### src/rtl/rocketcpu_wb_interconnect.sv
// rocketcpu_wb_interconnect
//
// Wishbone interconnect with one master and NSLAVES slaves. The master's
// merged bus is decoded against per-slave BASE/MASK pairs. The lowest
// matching slave index wins and is registered as the bus enters ACTIVE.
// The block also provides:
//   - per-slave auto-ack for slaves that have no ack output
//   - a watchdog that ends a stalled ACTIVE transfer with an error ack
//   - error responses for unmapped addresses
//   - a sticky fault register that captures the cause and address of the
//     first fault
//
// Ports:
//   i_wb_clk, reset           clock; synchronous active-high reset
//   i_wb_adr/dat/sel/we/cyc   master request
//   o_wb_rdt/ack/err          master response; err is only asserted with ack
//   o_s_adr/dat/sel/we        broadcast to all slaves, combinational pass-through
//   o_s_cyc                   one-hot cycle strobe to the selected slave
//   i_s_rdt, i_s_ack          flattened slave read data (32 bits per slave)
//                             and per-slave acks
//   o_fault_valid/cause/adr   sticky fault record; cause 01 unmapped,
//                             10 timeout
//   i_fault_clr               clears the fault record
module rocketcpu_wb_interconnect #(
    parameter int                    NSLAVES  = 8,
    parameter logic [NSLAVES*32-1:0] BASE     = {NSLAVES{32'h0}},
    parameter logic [NSLAVES*32-1:0] MASK     = {NSLAVES{32'hFFFF_FFFF}},
    parameter logic [NSLAVES-1:0]    AUTOACK  = {NSLAVES{1'b0}},
    parameter int                    TIMEOUT  = 255,
    parameter logic [31:0]           ERR_DATA = 32'hDEAD_BEEF
) (
    input  logic                    i_wb_clk,
    input  logic                    reset,
    input  logic [31:0]             i_wb_adr,
    input  logic [31:0]             i_wb_dat,
    input  logic [3:0]              i_wb_sel,
    input  logic                    i_wb_we,
    input  logic                    i_wb_cyc,
    output logic [31:0]             o_wb_rdt,
    output logic                    o_wb_ack,
    output logic                    o_wb_err,
    output logic [31:0]             o_s_adr,
    output logic [31:0]             o_s_dat,
    output logic [3:0]              o_s_sel,
    output logic                    o_s_we,
    output logic [NSLAVES-1:0]      o_s_cyc,
    input  logic [NSLAVES*32-1:0]   i_s_rdt,
    input  logic [NSLAVES-1:0]      i_s_ack,
    output logic                    o_fault_valid,
    output logic [1:0]              o_fault_cause,
    output logic [31:0]             o_fault_adr,
    input  logic                    i_fault_clr
);

    localparam int IW = (NSLAVES > 1) ? $clog2(NSLAVES) : 1;
    // A watchdog of 0 is disabled. The counter still needs at least one bit.
    localparam int CW = (TIMEOUT > 0) ? $clog2(TIMEOUT + 1) : 1;
    localparam logic [CW-1:0] TIMEOUT_CNT = CW'(TIMEOUT);

    localparam logic [1:0] CAUSE_UNMAPPED = 2'b01;
    localparam logic [1:0] CAUSE_TIMEOUT  = 2'b10;

    typedef enum logic [1:0] {
        S_IDLE,
        S_ACTIVE,
        S_ERR,
        S_DONE
    } state_t;

    state_t          state_reg, state_next;
    logic [IW-1:0]   idx_reg, idx_next;
    logic [CW-1:0]   cnt_reg, cnt_next;
    logic            fault_valid_reg, fault_valid_next;
    logic [1:0]      fault_cause_reg, fault_cause_next;
    logic [31:0]     fault_adr_reg, fault_adr_next;

    logic [NSLAVES-1:0] match;
    logic [31:0]        s_rdt [NSLAVES];
    logic               hit;
    logic [IW-1:0]      hit_idx;
    logic               slave_ack;
    logic               timeout_hit;
    logic               fault_event;
    logic [1:0]         fault_event_cause;

    // The broadcast buses go straight through. Only cyc is steered.
    assign o_s_adr = i_wb_adr;
    assign o_s_dat = i_wb_dat;
    assign o_s_sel = i_wb_sel;
    assign o_s_we  = i_wb_we;

    // Per-slave address compare and read-data unpacking.
    generate
        for (genvar gi = 0; gi < NSLAVES; gi++) begin : g_slave
            assign match[gi] = ((i_wb_adr & MASK[32*gi +: 32]) ==
                                (BASE[32*gi +: 32] & MASK[32*gi +: 32]));
            assign s_rdt[gi] = i_s_rdt[32*gi +: 32];
        end
    endgenerate

    // Priority encoder. The loop scans downwards, so the lowest match is
    // assigned last and wins.
    always_comb begin
        hit     = |match;
        hit_idx = '0;
        for (int i = NSLAVES - 1; i >= 0; i--) begin
            if (match[i]) begin
                hit_idx = IW'(i);
            end
        end
    end

    // Auto-ack slaves ack in their first ACTIVE cycle.
    assign slave_ack   = AUTOACK[idx_reg] | i_s_ack[idx_reg];
    assign timeout_hit = (TIMEOUT != 0) && (cnt_reg == TIMEOUT_CNT);

    // Next-state logic and bus outputs.
    always_comb begin
        state_next        = state_reg;
        idx_next          = idx_reg;
        cnt_next          = cnt_reg;
        o_s_cyc           = '0;
        o_wb_ack          = 1'b0;
        o_wb_err          = 1'b0;
        o_wb_rdt          = '0;
        fault_event       = 1'b0;
        fault_event_cause = 2'b00;

        case (state_reg)
            S_IDLE: begin
                cnt_next = '0;
                if (i_wb_cyc) begin
                    if (hit) begin
                        idx_next   = hit_idx;
                        state_next = S_ACTIVE;
                    end else begin
                        state_next = S_ERR;
                    end
                end
            end

            S_ACTIVE: begin
                if (!i_wb_cyc) begin
                    // The master aborted. Drop the transfer without an ack
                    // and without recording a fault.
                    cnt_next   = '0;
                    state_next = S_IDLE;
                end else if (timeout_hit) begin
                    // The slave's cyc is withdrawn in the same cycle as the
                    // error ack, so a late slave ack cannot be confused with
                    // the next transfer.
                    o_wb_ack          = 1'b1;
                    o_wb_err          = 1'b1;
                    o_wb_rdt          = ERR_DATA;
                    fault_event       = 1'b1;
                    fault_event_cause = CAUSE_TIMEOUT;
                    state_next        = S_DONE;
                end else begin
                    o_s_cyc = NSLAVES'(1'b1) << idx_reg;
                    if (slave_ack) begin
                        o_wb_ack   = 1'b1;
                        o_wb_rdt   = s_rdt[idx_reg];
                        state_next = S_DONE;
                    end else begin
                        cnt_next = cnt_reg + 1'b1;
                    end
                end
            end

            S_ERR: begin
                o_wb_ack          = 1'b1;
                o_wb_err          = 1'b1;
                o_wb_rdt          = ERR_DATA;
                fault_event       = 1'b1;
                fault_event_cause = CAUSE_UNMAPPED;
                state_next        = S_DONE;
            end

            S_DONE: begin
                // A dead cycle that gives the master time to drop cyc
                // before the next decode.
                cnt_next   = '0;
                state_next = S_IDLE;
            end

            default: begin
                state_next = S_IDLE;
            end
        endcase
    end

    // Fault record. A clear in the same cycle as a new fault lets the new
    // fault through. Otherwise the first fault is kept until it is cleared.
    always_comb begin
        fault_valid_next = fault_valid_reg;
        fault_cause_next = fault_cause_reg;
        fault_adr_next   = fault_adr_reg;
        if (i_fault_clr) begin
            fault_valid_next = 1'b0;
            fault_cause_next = 2'b00;
            fault_adr_next   = '0;
        end
        if (fault_event && (!fault_valid_reg || i_fault_clr)) begin
            fault_valid_next = 1'b1;
            fault_cause_next = fault_event_cause;
            fault_adr_next   = i_wb_adr;
        end
    end

    always_ff @(posedge i_wb_clk) begin
        if (reset) begin
            state_reg       <= S_IDLE;
            idx_reg         <= '0;
            cnt_reg         <= '0;
            fault_valid_reg <= 1'b0;
            fault_cause_reg <= 2'b00;
            fault_adr_reg   <= '0;
        end else begin
            state_reg       <= state_next;
            idx_reg         <= idx_next;
            cnt_reg         <= cnt_next;
            fault_valid_reg <= fault_valid_next;
            fault_cause_reg <= fault_cause_next;
            fault_adr_reg   <= fault_adr_next;
        end
    end

    assign o_fault_valid = fault_valid_reg;
    assign o_fault_cause = fault_cause_reg;
    assign o_fault_adr   = fault_adr_reg;

endmodule

### config.mk
export PLATFORM = ihp-sg13g2
export DESIGN_NAME = rocketcpu_wb_interconnect
export DESIGN_NICKNAME = d
export VERILOG_FILES = /design/src/rtl/rocketcpu_wb_interconnect.sv
export SDC_FILE = /design/constraint.sdc
export NUM_CORES = 1
export LEC_CHECK = 0
export BUFFER_PORTS_ARGS = -buffer_cell sg13g2_buf_2
export CORE_MARGIN = 17
export CORE_UTILIZATION = 35
export CTS_BUF_LIST = sg13g2_buf_8
export CTS_CLUSTER_DIAMETER = 60
export DETAILED_ROUTE_END_ITERATION = 8
export MAX_ROUTING_LAYER = Metal4
export PLACE_DENSITY = 0.85
export SLEW_MARGIN = 20
export SYNTH_ARGS = -nofsm -noshare
export SYNTH_HDL_FRONTEND = slang
export SYNTH_SLANG_ARGS = --single-unit
### constraint.sdc
create_clock -name i_wb_clk -period 1.55 [get_ports i_wb_clk]
set_clock_uncertainty 0.2 [all_clocks]
set_input_delay 0.0775 -clock i_wb_clk [delete_from_list [all_inputs] [get_ports i_wb_clk]]
set_output_delay 0.0775 -clock i_wb_clk [all_outputs]
set_load 0.01 [all_outputs]
# --- After elaboration in Yosys (flattened, before gate mapping) ---
# Index checks and enable logic that the tools add are counted.
totals:
  register_bits: 45
  in_bits: 337
  wordCells: 57
  out_inout_bits: 146
op_classes:
  eq_ne: 8
  n_reduce_logical: 10
  addsub: 1
  muxes: 33
ops:
  columns: ["operator", "count"]
  rows:
  - ["32-bit 2-to-1 mux", 5]
  - ["32-bit case mux with 2 select lines", 1]
  - ["32-bit logical NOT", 1]
  - ["8-bit 2-to-1 mux", 3]
  - ["2-bit 2-to-1 mux", 9]
  - ["8-bit case mux with 2 select lines", 1]
  - ["1-bit 2-to-1 mux", 10]
  - ["8-bit by 1-bit adder with 8-bit output, second input constant", 1]
  - ["8-bit == test, second input constant", 1]
  - ["2-bit case mux with 4 select lines", 1]
  - ["3-bit inequality test, second input constant", 2]
  - ["2-bit == test, second input constant", 2]
  - ["4-bit inequality test, second input constant", 1]
  - ["1-bit case mux with 2 select lines", 2]
  - ["2-bit case mux with 2 select lines", 1]
  - ["2-bit nonzero test", 2]
  - ["3-bit AND reduction", 1]
  - ["2-bit by 1-bit == test with 1-bit output, second input constant", 1]
  - ["2-bit logical NOT", 1]
  - ["2-bit inequality test, second input constant", 1]
  - ["2-bit AND reduction", 1]
  - ["2-bit OR reduction", 1]
  - ["1-bit logical AND", 1]
  - ["1-bit logical NOT", 1]
  - ["1-bit logical OR", 1]

# --- Logic depth before layout (Yosys ltp) ---
# Gate-level depths: netlist of run 1.
depth:
  depth_word: 6
  mapped_depth: 7

# --- Worst setup path before layout of run 1 ---
# No wires, ideal clock.
synth_timing:
  path_kind: "reg2reg"
  start: "reg cnt_reg[0]"
  end: "reg fault_adr_reg[10] (netlist: o_fault_adr[10])"
  stages_incl_launch_ff: 6
  n_path_buf: 1
  t_arrival_ps: 1126
  period_less_slack_ps: 1448
  setup_time_ps: 122
  slack_ps: 102
  cell_sequence: "dfrbpq_1 -> nand4_1 -> nor4_2 -> buf_8 -> o21ai_1 -> a21oi_2"
synth_via:
  elab_chain_len: 6
synth_rtl:
  columns: ["element", "line_no", "source"]
  rows:
  - ["start, declared", "72", "logic [CW-1:0] cnt_reg, cnt_next;"]
  - ["start signal, assigned", "221", "cnt_reg <= cnt_next;"]
  - ["8-bit == test (*)", "115", "assign timeout_hit = (TIMEOUT != 0) && (cnt_reg == TIMEOUT_CNT);"]
  - ["1-bit 2-to-1 mux (*)", "148", "end else if (timeout_hit) begin"]
  - ["1-bit 2-to-1 mux (*)", "143", "if (!i_wb_cyc) begin"]
  - ["1-bit case mux with 2 select lines (*)", "129", "case (state_reg)"]
  - ["1-bit logical AND (*)", "203", "if (fault_event && (!fault_valid_reg || i_fault_clr)) begin"]
  - ["32-bit 2-to-1 mux / 2-bit nonzero test (equally long branches)", null, null]
  - ["end signal, assigned", "224", "fault_adr_reg <= fault_adr_next;"]
  - ["end, declared", "75", "logic [31:0] fault_adr_reg, fault_adr_next;"]
# Every way passes the cells marked *; elsewhere a longest branch is shown, timed or not.
# A chain may end at the register's enable or synchronous reset.

# --- Worst setup path in the final report of run 1 ---
layout_timing:
  start: "reg cnt_reg[5]"
  end: "out o_wb_rdt[3]"
layout_via:
  elab_chain_len: 4
layout_rtl:
  columns: ["element", "line_no", "source"]
  rows:
  - ["8-bit == test", "115", null]
  - ["32-bit 2-to-1 mux", "148", null]
  - ["32-bit 2-to-1 mux", "143", null]
  - ["32-bit case mux with 2 select lines", "129", null]
  - ["end, declared", "39", "output logic [31:0] o_wb_rdt,"]
# No other way between the ends.

==> impl_metrics.tcl, run 1 <==
set metrics [dict create \
    synth-seq-cells 45 \
    dr.pass1.iters 5 \
    top_usage_layer "Metal2" \
    hold_ws_ns 0.0303 \
    peakVddDrop_mv 8.38 \
    synth_xor_area_share_pct 0 \
    final_hold_viol_count 0 \
    dieHeight_um 164 \
    rsz0062_at_grt "yes" \
    required_ns 1.27 \
    worstSetupPathType "flop to output port" \
    use_metal3_pct 19.3 \
    viasPerCell 5.88 \
    clkTransAtPathRegs_ns 0.03 \
    drc 0 \
    largest_reg_flops 32 \
    initial_core_util_pct 36.5 \
    fill_cells 804 \
    antenna_found_initial 0 \
    grt_pass1_vias 3947 \
    outcome "finished with violations" \
    grt_start_max_net_pins 9 \
    cp-start-kind "flop" \
    maxCapViolCount 0 \
    syn_area_per_cell_um2 14.3 \
    grt_pass1_wl_um 31000 \
    final_nets 1019 \
    totalWireLength_um 22100 \
    drv_slew 0 \
    htree_levels 3 \
    syn_to_final_growth_pct 52.1 \
    rows 33 \
    wire_per_inst_um 32.3 \
    fin_crit_sh_pct 105 \
    cts.sinks 45 \
    io-pin-count 483 \
    relSlewSlack_pct 87.9 \
    cts_inserted_buffers 9 \
    final_common_cell "buf_2" \
    hold_path_class "input pin to flop" \
    worstMarginPinSlew_ns 0.303 \
    place.gp.congestion 0.780 \
    drtIter0Drc 477 \
    postRouteAntennaNets 0 \
    setup_viol 18 \
    use_metal2_pct 23.2 \
    io_buffers 170 \
    design.core.area_um2 16100 \
    cts-root-buf "buf_8" \
    syn_inst 411 \
    die_width_um 164 \
    clk_latency_ns 0.17 \
    pwr_density_cell_nw_per_um2 346 \
    yosys.area_share.simple_pct 19.3 \
    ys_types 31 \
    drv_fanout 0 \
    die_area_um2 26800 \
    min_path_cells 4 \
    grtUsageTotal_pct 14.6 \
    total_power_mw 3.10 \
    ff2ff_path_depth 7 \
    cp_max_fo 8 \
    cp-end-kind "output port" \
    leakagePower_nw 539 \
    setup_slack_ns -0.0808 \
    drive_above_1_share_pct 37.3 \
    netlist_area_um2 5880 \
    cts_buffer_depth 2 \
    cts_tree "built" \
    synthMuxAreaShare_pct 0.926 \
    most-common-layout-cells "175 x buf_2, 71 x dlygate4sd3_1, 54 x buf_1" \
    fin_crit_ns 1.63 \
    seq_area_frac_synth_pct 37.5 \
    yosys_warnings 1 \
    synth_compound_area_share_pct 20.0 \
    synth_comb_area_leader "buffers and inverters" \
    hpwl_um 13300 \
    fmax_mhz 613 \
    final.setup.tns_ns -0.827 \
    overflow 0 \
    metal4_usage_pct 0 \
    vias 4015 \
    taps 0 \
    diodes 0 \
    violations "setup timing" \
    critPathArrivalTime_ns 1.35 \
]
==> cell families (layout without fill, tap and decap cells) <==
| logic type | Yosys count | after routing |
|---|---|---|
| simple gates | 112 | 112 |
| other cells | 2 | 52 |
| buf+inv | 138 | 360 |
| flops | 45 | 45 |
| compound gates | 111 | 111 |
| mux | 3 | 3 |
==> final cells by class <==
cell class                      count  area (um^2)  share of cell area [%]
Timing Repair Buffer              315         3480                    38.9
Multi-Input combinational cell    226         2460                    27.6
Sequential cell                    45         2210                    24.7
Tie cell                           52          377                    4.22
Clock buffer                        9          212                    2.37
Inverter                           33          181                    2.03
Clock inverter                      3         16.3                   0.183
==> metal layers <==
metal   share of wire, %  wire (um)
Metal2                41       8940
Metal3                54      12000
Metal4               5.0       1100
Metal5                 0          0
==> Yosys cell counts, drive strengths merged <==
cell type	count	area [um^2]
a21o	2	25.4
a21oi	67	771
and2	13	118
and3	1	12.7
buf	105	1110
dfrbpq	45	2200
inv	33	181
mux2	3	54.4
nand2	8	61.7
nand2b	6	54.4
nand3	3	27.2
nand3b	2	25.4
nand4	43	468
nor2	9	65.3
nor2b	6	54.4
nor3	3	27.2
nor4	12	142
o21ai	42	381
or2	2	18.1
or3	1	14.5
or4	3	47.2
tiehi	1	7.26
tielo	1	7.26
==> final timing paths <==
check | start | end | slack [ns]
worst min-delay path | i_wb_cyc | state_reg[0] | 0.03
worst min register to register | o_fault_cause[1] | o_fault_cause[1] | 0.11
worst max register to register | cnt_reg[5] | o_fault_adr[27] | 0.07
worst max-delay path | cnt_reg[5] | o_wb_rdt[3] | -0.08
==> where the power goes <==
part	switching, mW	internal [mW]
sequential	0.0191	1.63
clock	0.313	0.433
combinational	0.361	0.336
total	0.693	2.40
==> worst max-delay path: stages, from the launching register on <==
cell	delay (ns)
dfrbpq_1	0.19
nand4_1	0.13
buf_2	0.12
o21ai_1	0.17
a21oi_2	0.16
buf_8	0.12
buf_16	0.08
a21oi_1	0.09
buf_2	0.11
==> metrics by stage <==
stage	utilization (%)	instance area, um^2	worst slack [ns]	instances
after floorplan	-	6240	0.102	461
after global placement	44.1	7110	0.0518	580
after detailed placement	44.1	7110	0.0139	580
after CTS	53.6	8630	0.00399	675
after global routing	55.5	8940	-0.158	683
final	55.5	8940	-0.0808	683
==> what timing repair did <==
action	4_1_cts	5_1_grt
gates resized for setup	9	38
setup endpoints to repair	33	61
cloned	0	0
pin swaps	3	7
hold endpoints to repair	72	0
setup buffers	12	12
hold buffers	71	0
(Power assumes the default switching activity.)
==> run 2: changes to the inputs <==
--- a/config.mk
+++ b/config.mk
@@ -18,2 +18,3 @@
 export SYNTH_HDL_FRONTEND = slang
 export SYNTH_SLANG_ARGS = --single-unit
+export TNS_END_PERCENT = 50
--- a/constraint.sdc
+++ b/constraint.sdc
@@ -3,3 +3,3 @@
 set_input_delay 0.0775 -clock i_wb_clk [delete_from_list [all_inputs] [get_ports i_wb_clk]]
 set_output_delay 0.0775 -clock i_wb_clk [all_outputs]
-set_load 0.01 [all_outputs]
+set_load 0.005 [all_outputs]
==> run 2 against run 1 <==
Setup slack improved by 0.036 ns. The run still ends with setup timing unresolved. Fmax increased by 2.3%. Die area unchanged. Total power decreased by 1.2%. First-iteration DRC count decreased by 29%. Highest routed layer unchanged.
==> impl_metrics.tcl, run 2 (synthesis results as in run 1) <==
set metrics [dict create \
    outcome "finished with violations" \
    most-common-layout-cells "180 x buf_2, 72 x dlygate4sd3_1, 50 x a21oi_2" \
    hpwl_um 13500 \
    maxCapViolCount 0 \
    fin_crit_ns 1.59 \
    comb_power_share_pct 21.6 \
    wl_metal3_um 11900 \
    final_cell_area_um2 9020 \
    rsz0062_at_grt "yes" \
    die_width_um 164 \
    finish.utilization_pct 56.0 \
    dp_cells 581 \
    setup_slack_ns -0.0447 \
    clkTransAtPathRegs_ns 0.03 \
    grt_pass1_vias 3956 \
    die_area_um2 26800 \
    rows 33 \
    cp-start-kind "flop" \
    required_ns 1.27 \
    cts_inserted_buffers 9 \
    worstSetupPathType "flop to output port" \
    totalWireLength_um 22100 \
    switching_share_pct 21.4 \
    internal_power_mw 2.40 \
    setup_viol 17 \
    fin_crit_sh_pct 103 \
    wire_per_inst_um 32.6 \
    overflow 0 \
    antenna_found_initial 0 \
    htree_levels 3 \
    cts_tree "built" \
    viasPerCell 5.87 \
    drive_above_1_share_pct 39.4 \
    final_nets 1014 \
    peakVddDrop_mv 4.56 \
    cp-end-kind "output port" \
    drt-metal2-wl_um 9010 \
    diodes 0 \
    cts_buffer_depth 2 \
    dpl_cell_area_um2 7120 \
    fmax_mhz 627 \
    drtIter0Drc 340 \
    grtUsageTotal_pct 14.2 \
    fin_cells 678 \
    dr.pass1.iters 5 \
    grt_pass1_wl_um 29900 \
    relSlewSlack_pct 86.1 \
    io-pin-count 483 \
    violations "setup timing" \
    initial_core_util_pct 36.5 \
    dieHeight_um 164 \
    io_buffers 170 \
    cp_max_fo 5 \
    syn_to_final_growth_pct 53.3 \
    drv_slew 0 \
    grt_start_max_net_pins 9 \
    seqPwrFrac_pct 54.1 \
    vias 3978 \
    p_sw_uw 655 \
    taps 0 \
    cts-root-buf "buf_8" \
    final_common_cell "buf_2" \
    clk_latency_ns 0.17 \
    critPathArrivalTime_ns 1.32 \
    drc 0 \
    largest_reg_flops 32 \
    postRouteAntennaNets 0 \
    cts.sinks 45 \
    pwr_density_cell_nw_per_um2 339 \
    hold_path_class "input pin to flop" \
    final_hold_viol_count 0 \
    leakagePower_nw 536 \
    drv_fanout 0 \
    place.gp.congestion 0.781 \
    dr_wl_metal4_um 1180 \
    top_layer "Metal4" \
    design.core.area_um2 16100 \
    worstMarginPinSlew_ns 0.348 \
    power.share.clock_pct 24.3 \
]
run 2: layout make-up:
class	count	area, um^2
Clock buffer	9	212
Clock inverter	3	16.3
Fill cell	794	7090
Inverter	33	181
Multi-Input combinational cell	226	2490
Sequential cell	45	2210
Tie cell	52	377
Timing Repair Buffer	310	3530
run 2: worst max-delay path, stage by stage, from the launching register on:
cell	delay, ns
dfrbpq_2	0.18
nand4_1	0.15
buf_2	0.13
o21ai_1	0.16
a21oi_2	0.15
buf_8	0.12
buf_1	0.09
a21oi_1	0.08
buf_2	0.09
run 2: worst paths after layout:
check            startpoint               end  slack (ns)  cells past startpoint
max              cnt_reg[1]      o_wb_rdt[18]       -0.04                      8
min             i_fault_clr     o_fault_valid       0.009                      3
max reg2reg      cnt_reg[1]  o_fault_cause[0]        0.01                      6
min reg2reg  o_fault_adr[1]    o_fault_adr[1]        0.11                      2
run 2: what timing repair did:
item | in CTS | in global routing
endpoints found under the hold margin | 75 | 0
resized for setup | 8 | 53
hold buffers | 72 | 0
setup buffers | 4 | 11
setup endpoints to repair | 20 | 63
pin swaps | 3 | 11
run 2: through the flow:
step	hold slack, ns	power [mW]	setup WS [ns]	setup TNS, ns
5_1_grt	0.0138	3.16	-0.113	-3.23
2_1_floorplan	-0.0151	1.93	0.102	0
4_1_cts	0.00429	2.97	-0.00164	-0.00164
6_report	0.00912	3.06	-0.0447	-0.346
3_3_place_gp	-0.0450	2.08	0.0501	0
3_5_place_dp	-0.0450	2.09	0.0210	0
run 2: power groups by stage:
| stage | logic (mW) | registers, mW | clock network, mW |
|---|---|---|---|
| floorplan | 0.270 | 1.66 | 0 |
| detailed placement | 0.428 | 1.67 | 0 |
| global placement | 0.414 | 1.66 | 0 |
| global route | 0.700 | 1.66 | 0.801 |
| CTS | 0.560 | 1.65 | 0.753 |
| finish | 0.660 | 1.65 | 0.745 |
run 2: metal layers:
layer   up-vias  global-route usage (%)
Metal5        -                       -
Metal1     1872                       -
Metal2     1884                    21.4
Metal3      222                    19.2
Metal4        0                   0.478
==> run 3: changes to the inputs <==
- BUFFER_PORTS_ARGS: -buffer_cell sg13g2_buf_2 -> -buffer_cell sg13g2_buf_4
==> run 3 against run 2 <==
The flow still finishes with violations (setup timing). Register-to-register slack about the same. Flip-flop and latch count unchanged. Count of clock-buffer cells in the layout unchanged. Critical path type unchanged. Sequential share of layout area fell by 2.0 points. Sequential power about the same.
==> impl_metrics.tcl, run 3 (synthesis results as in run 1) <==
set metrics [dict create \
    outcome "finished with violations" \
    violations "setup timing" \
    antenna_found_initial 0 \
    hold_path_class "flop to flop" \
    cts_inserted_buffers 9 \
    io_buffers 170 \
    place_ws_ns 0.0427 \
    dp_cells 575 \
    cp_max_fo 6 \
    cts_tree "built" \
    grt_pass1_wl_um 31200 \
    vias 3881 \
    cts-root-buf "buf_8" \
    largest_reg_flops 32 \
    fmax_mhz 639 \
    die_width_um 164 \
    min_path_cells 2 \
    drive_above_1_share_pct 39.4 \
    most-common-layout-cells "171 x buf_4, 74 x dlygate4sd3_1, 51 x a21oi_2" \
    power.share.clock_pct 23.4 \
    holdPathEnd "o_fault_adr[0]" \
    cp-start-kind "flop" \
    register_area_um2 2210 \
    setup_viol 2 \
    ff2ff_path_depth 5 \
    dieHeight_um 164 \
    critPathTopFamily "compound AO/OA/AOI/OAI gates" \
    initial_core_util_pct 36.5 \
    io-pin-count 483 \
    final_hold_viol_count 0 \
    pwr_density_cell_nw_per_um2 323 \
    critPathArrivalTime_ns 1.29 \
    p_sw_uw 662 \
    drv_fanout 0 \
    path_depth 7 \
    seqPwrFrac_pct 52.3 \
    hpwl_um 13900 \
    worstSetupPathType "flop to output port" \
    dr.pass1.iters 4 \
    worstMarginPinSlew_ns 0.285 \
    wl_metal3_um 12300 \
    cp_slowest_cell "o21ai_1" \
    comb_power_share_pct 24.3 \
    clkTransAtPathRegs_ns 0.03 \
    required_ns 1.27 \
    fin_crit_ns 1.57 \
    internal_power_mw 2.50 \
    viasPerCell 5.78 \
    crit_path_frequent_cell "buf_8" \
    wire_per_inst_um 33.2 \
    fin_cells 672 \
    die_area_um2 26800 \
    setup_slack_ns -0.0154 \
    drc 0 \
    cp-end-kind "output port" \
    grt_start_max_net_pins 9 \
    path_cells "nand4_1 -> o21ai_1 -> a21oi_2 -> buf_8 -> buf_8 -> a21oi_1 -> buf_4" \
    relSlewSlack_pct 88.6 \
    clk_latency_ns 0.17 \
    final_common_cell "buf_4" \
    grt_pass1_vias 3929 \
    fin_crit_sh_pct 101 \
    final_nets 1008 \
    diodes 0 \
    totalWireLength_um 22300 \
    grtUsageTotal_pct 14.7 \
    hp-start "o_fault_adr[0]" \
    taps 0 \
    design.core.area_um2 16100 \
    syn_to_final_growth_pct 67.0 \
    multi_input_area_um2 2490 \
    r2r-end "o_fault_valid" \
    cts_buffer_depth 2 \
    drtIter0Drc 319 \
    peakVddDrop_mv 5.02 \
    maxCapViolCount 0 \
    drt-metal2-wl_um 8740 \
    cts.sinks 45 \
    overflow 0 \
    critPathMaxStageDelay_ns 0.21 \
    switching_share_pct 20.9 \
    place.gp.congestion 0.783 \
    postRouteAntennaNets 0 \
    drv_slew 0 \
    leakagePower_nw 517 \
    reg2reg_from "cnt_reg[1]" \
    fill_cells 705 \
    htree_levels 3 \
    dr_wl_metal4_um 1290 \
    rows 33 \
    rsz0062_at_grt "yes" \
    path_buf_inv 3 \
    reg2reg_slack_ns 0.01 \
]
-- run 3: worst max-delay path by stage --
stage          startpoint               to  slack [ns]
6_report       cnt_reg[1]      o_wb_rdt[1]       -0.02
5_1_grt        cnt_reg[1]      o_wb_rdt[1]        -0.1
4_1_cts        cnt_reg[5]     o_wb_rdt[26]        0.01
3_5_place_dp   cnt_reg[7]  o_fault_adr[18]        0.04
3_3_place_gp   cnt_reg[7]  o_fault_adr[18]        0.07
2_1_floorplan  cnt_reg[0]   o_fault_adr[2]        0.10
-- run 3: power groups by stage --
stage	Clock (mW)	Sequential [mW]	Combinational, mW
6_report	0.742	1.66	0.770
4_1_cts	0.754	1.65	0.663
2_1_floorplan	0	1.66	0.270
5_1_grt	0.804	1.66	0.815
3_3_place_gp	0	1.67	0.518
3_5_place_dp	0	1.67	0.530
-- run 3: through the flow --
stage	hold WS [ns]	cell area, um^2	util (%)	setup TNS (ns)	power (mW)
after floorplan	-0.0151	6240	-	0	1.93
after global placement	-0.0450	8010	49.7	0	2.18
after detailed placement	-0.0450	8010	49.7	0	2.20
after CTS	0.0996	9490	58.9	0	3.07
after global routing	0.133	9820	61.0	-1.53	3.28
final	0.120	9820	61.0	-0.0195	3.17
-- run 3: area by class of cell --
type                    count  area share, %
repair buffers            304           44.1
multi-input cells         226           25.3
flip-flops and latches     45           22.5
tie cells                  52           3.84
clock buffers               9           2.16
inverters                  33           1.87
clock inverters             3          0.166
-- run 3: routing by layer --
metal / GRT usage, % / up-vias / part of all wire (%)
Metal5: - / - / 0
Metal2: 22.2 / 1852 / 39
Metal1: - / 1866 / -
Metal4: 0.615 / 0 / 5.8
Metal3: 19.9 / 163 / 55
-- run 3: what timing repair did --
action | CTS | global route
setup endpoints to repair | 31 | 64
hold endpoints to repair | 78 | 0
pin swaps | 3 | 11
hold buffers | 74 | 0
setup buffers | 4 | 8
resized for setup | 7 | 49
cloned | 0 | 0
-- run 3: worst register-to-register path, delay by kind of cell (launching register included) --
kind / cells / stage delay [ns]
simple gates: 3 / 0.57
buf+inv: 1 / 0.37
flops: 1 / 0.20
compound gates: 1 / 0.09
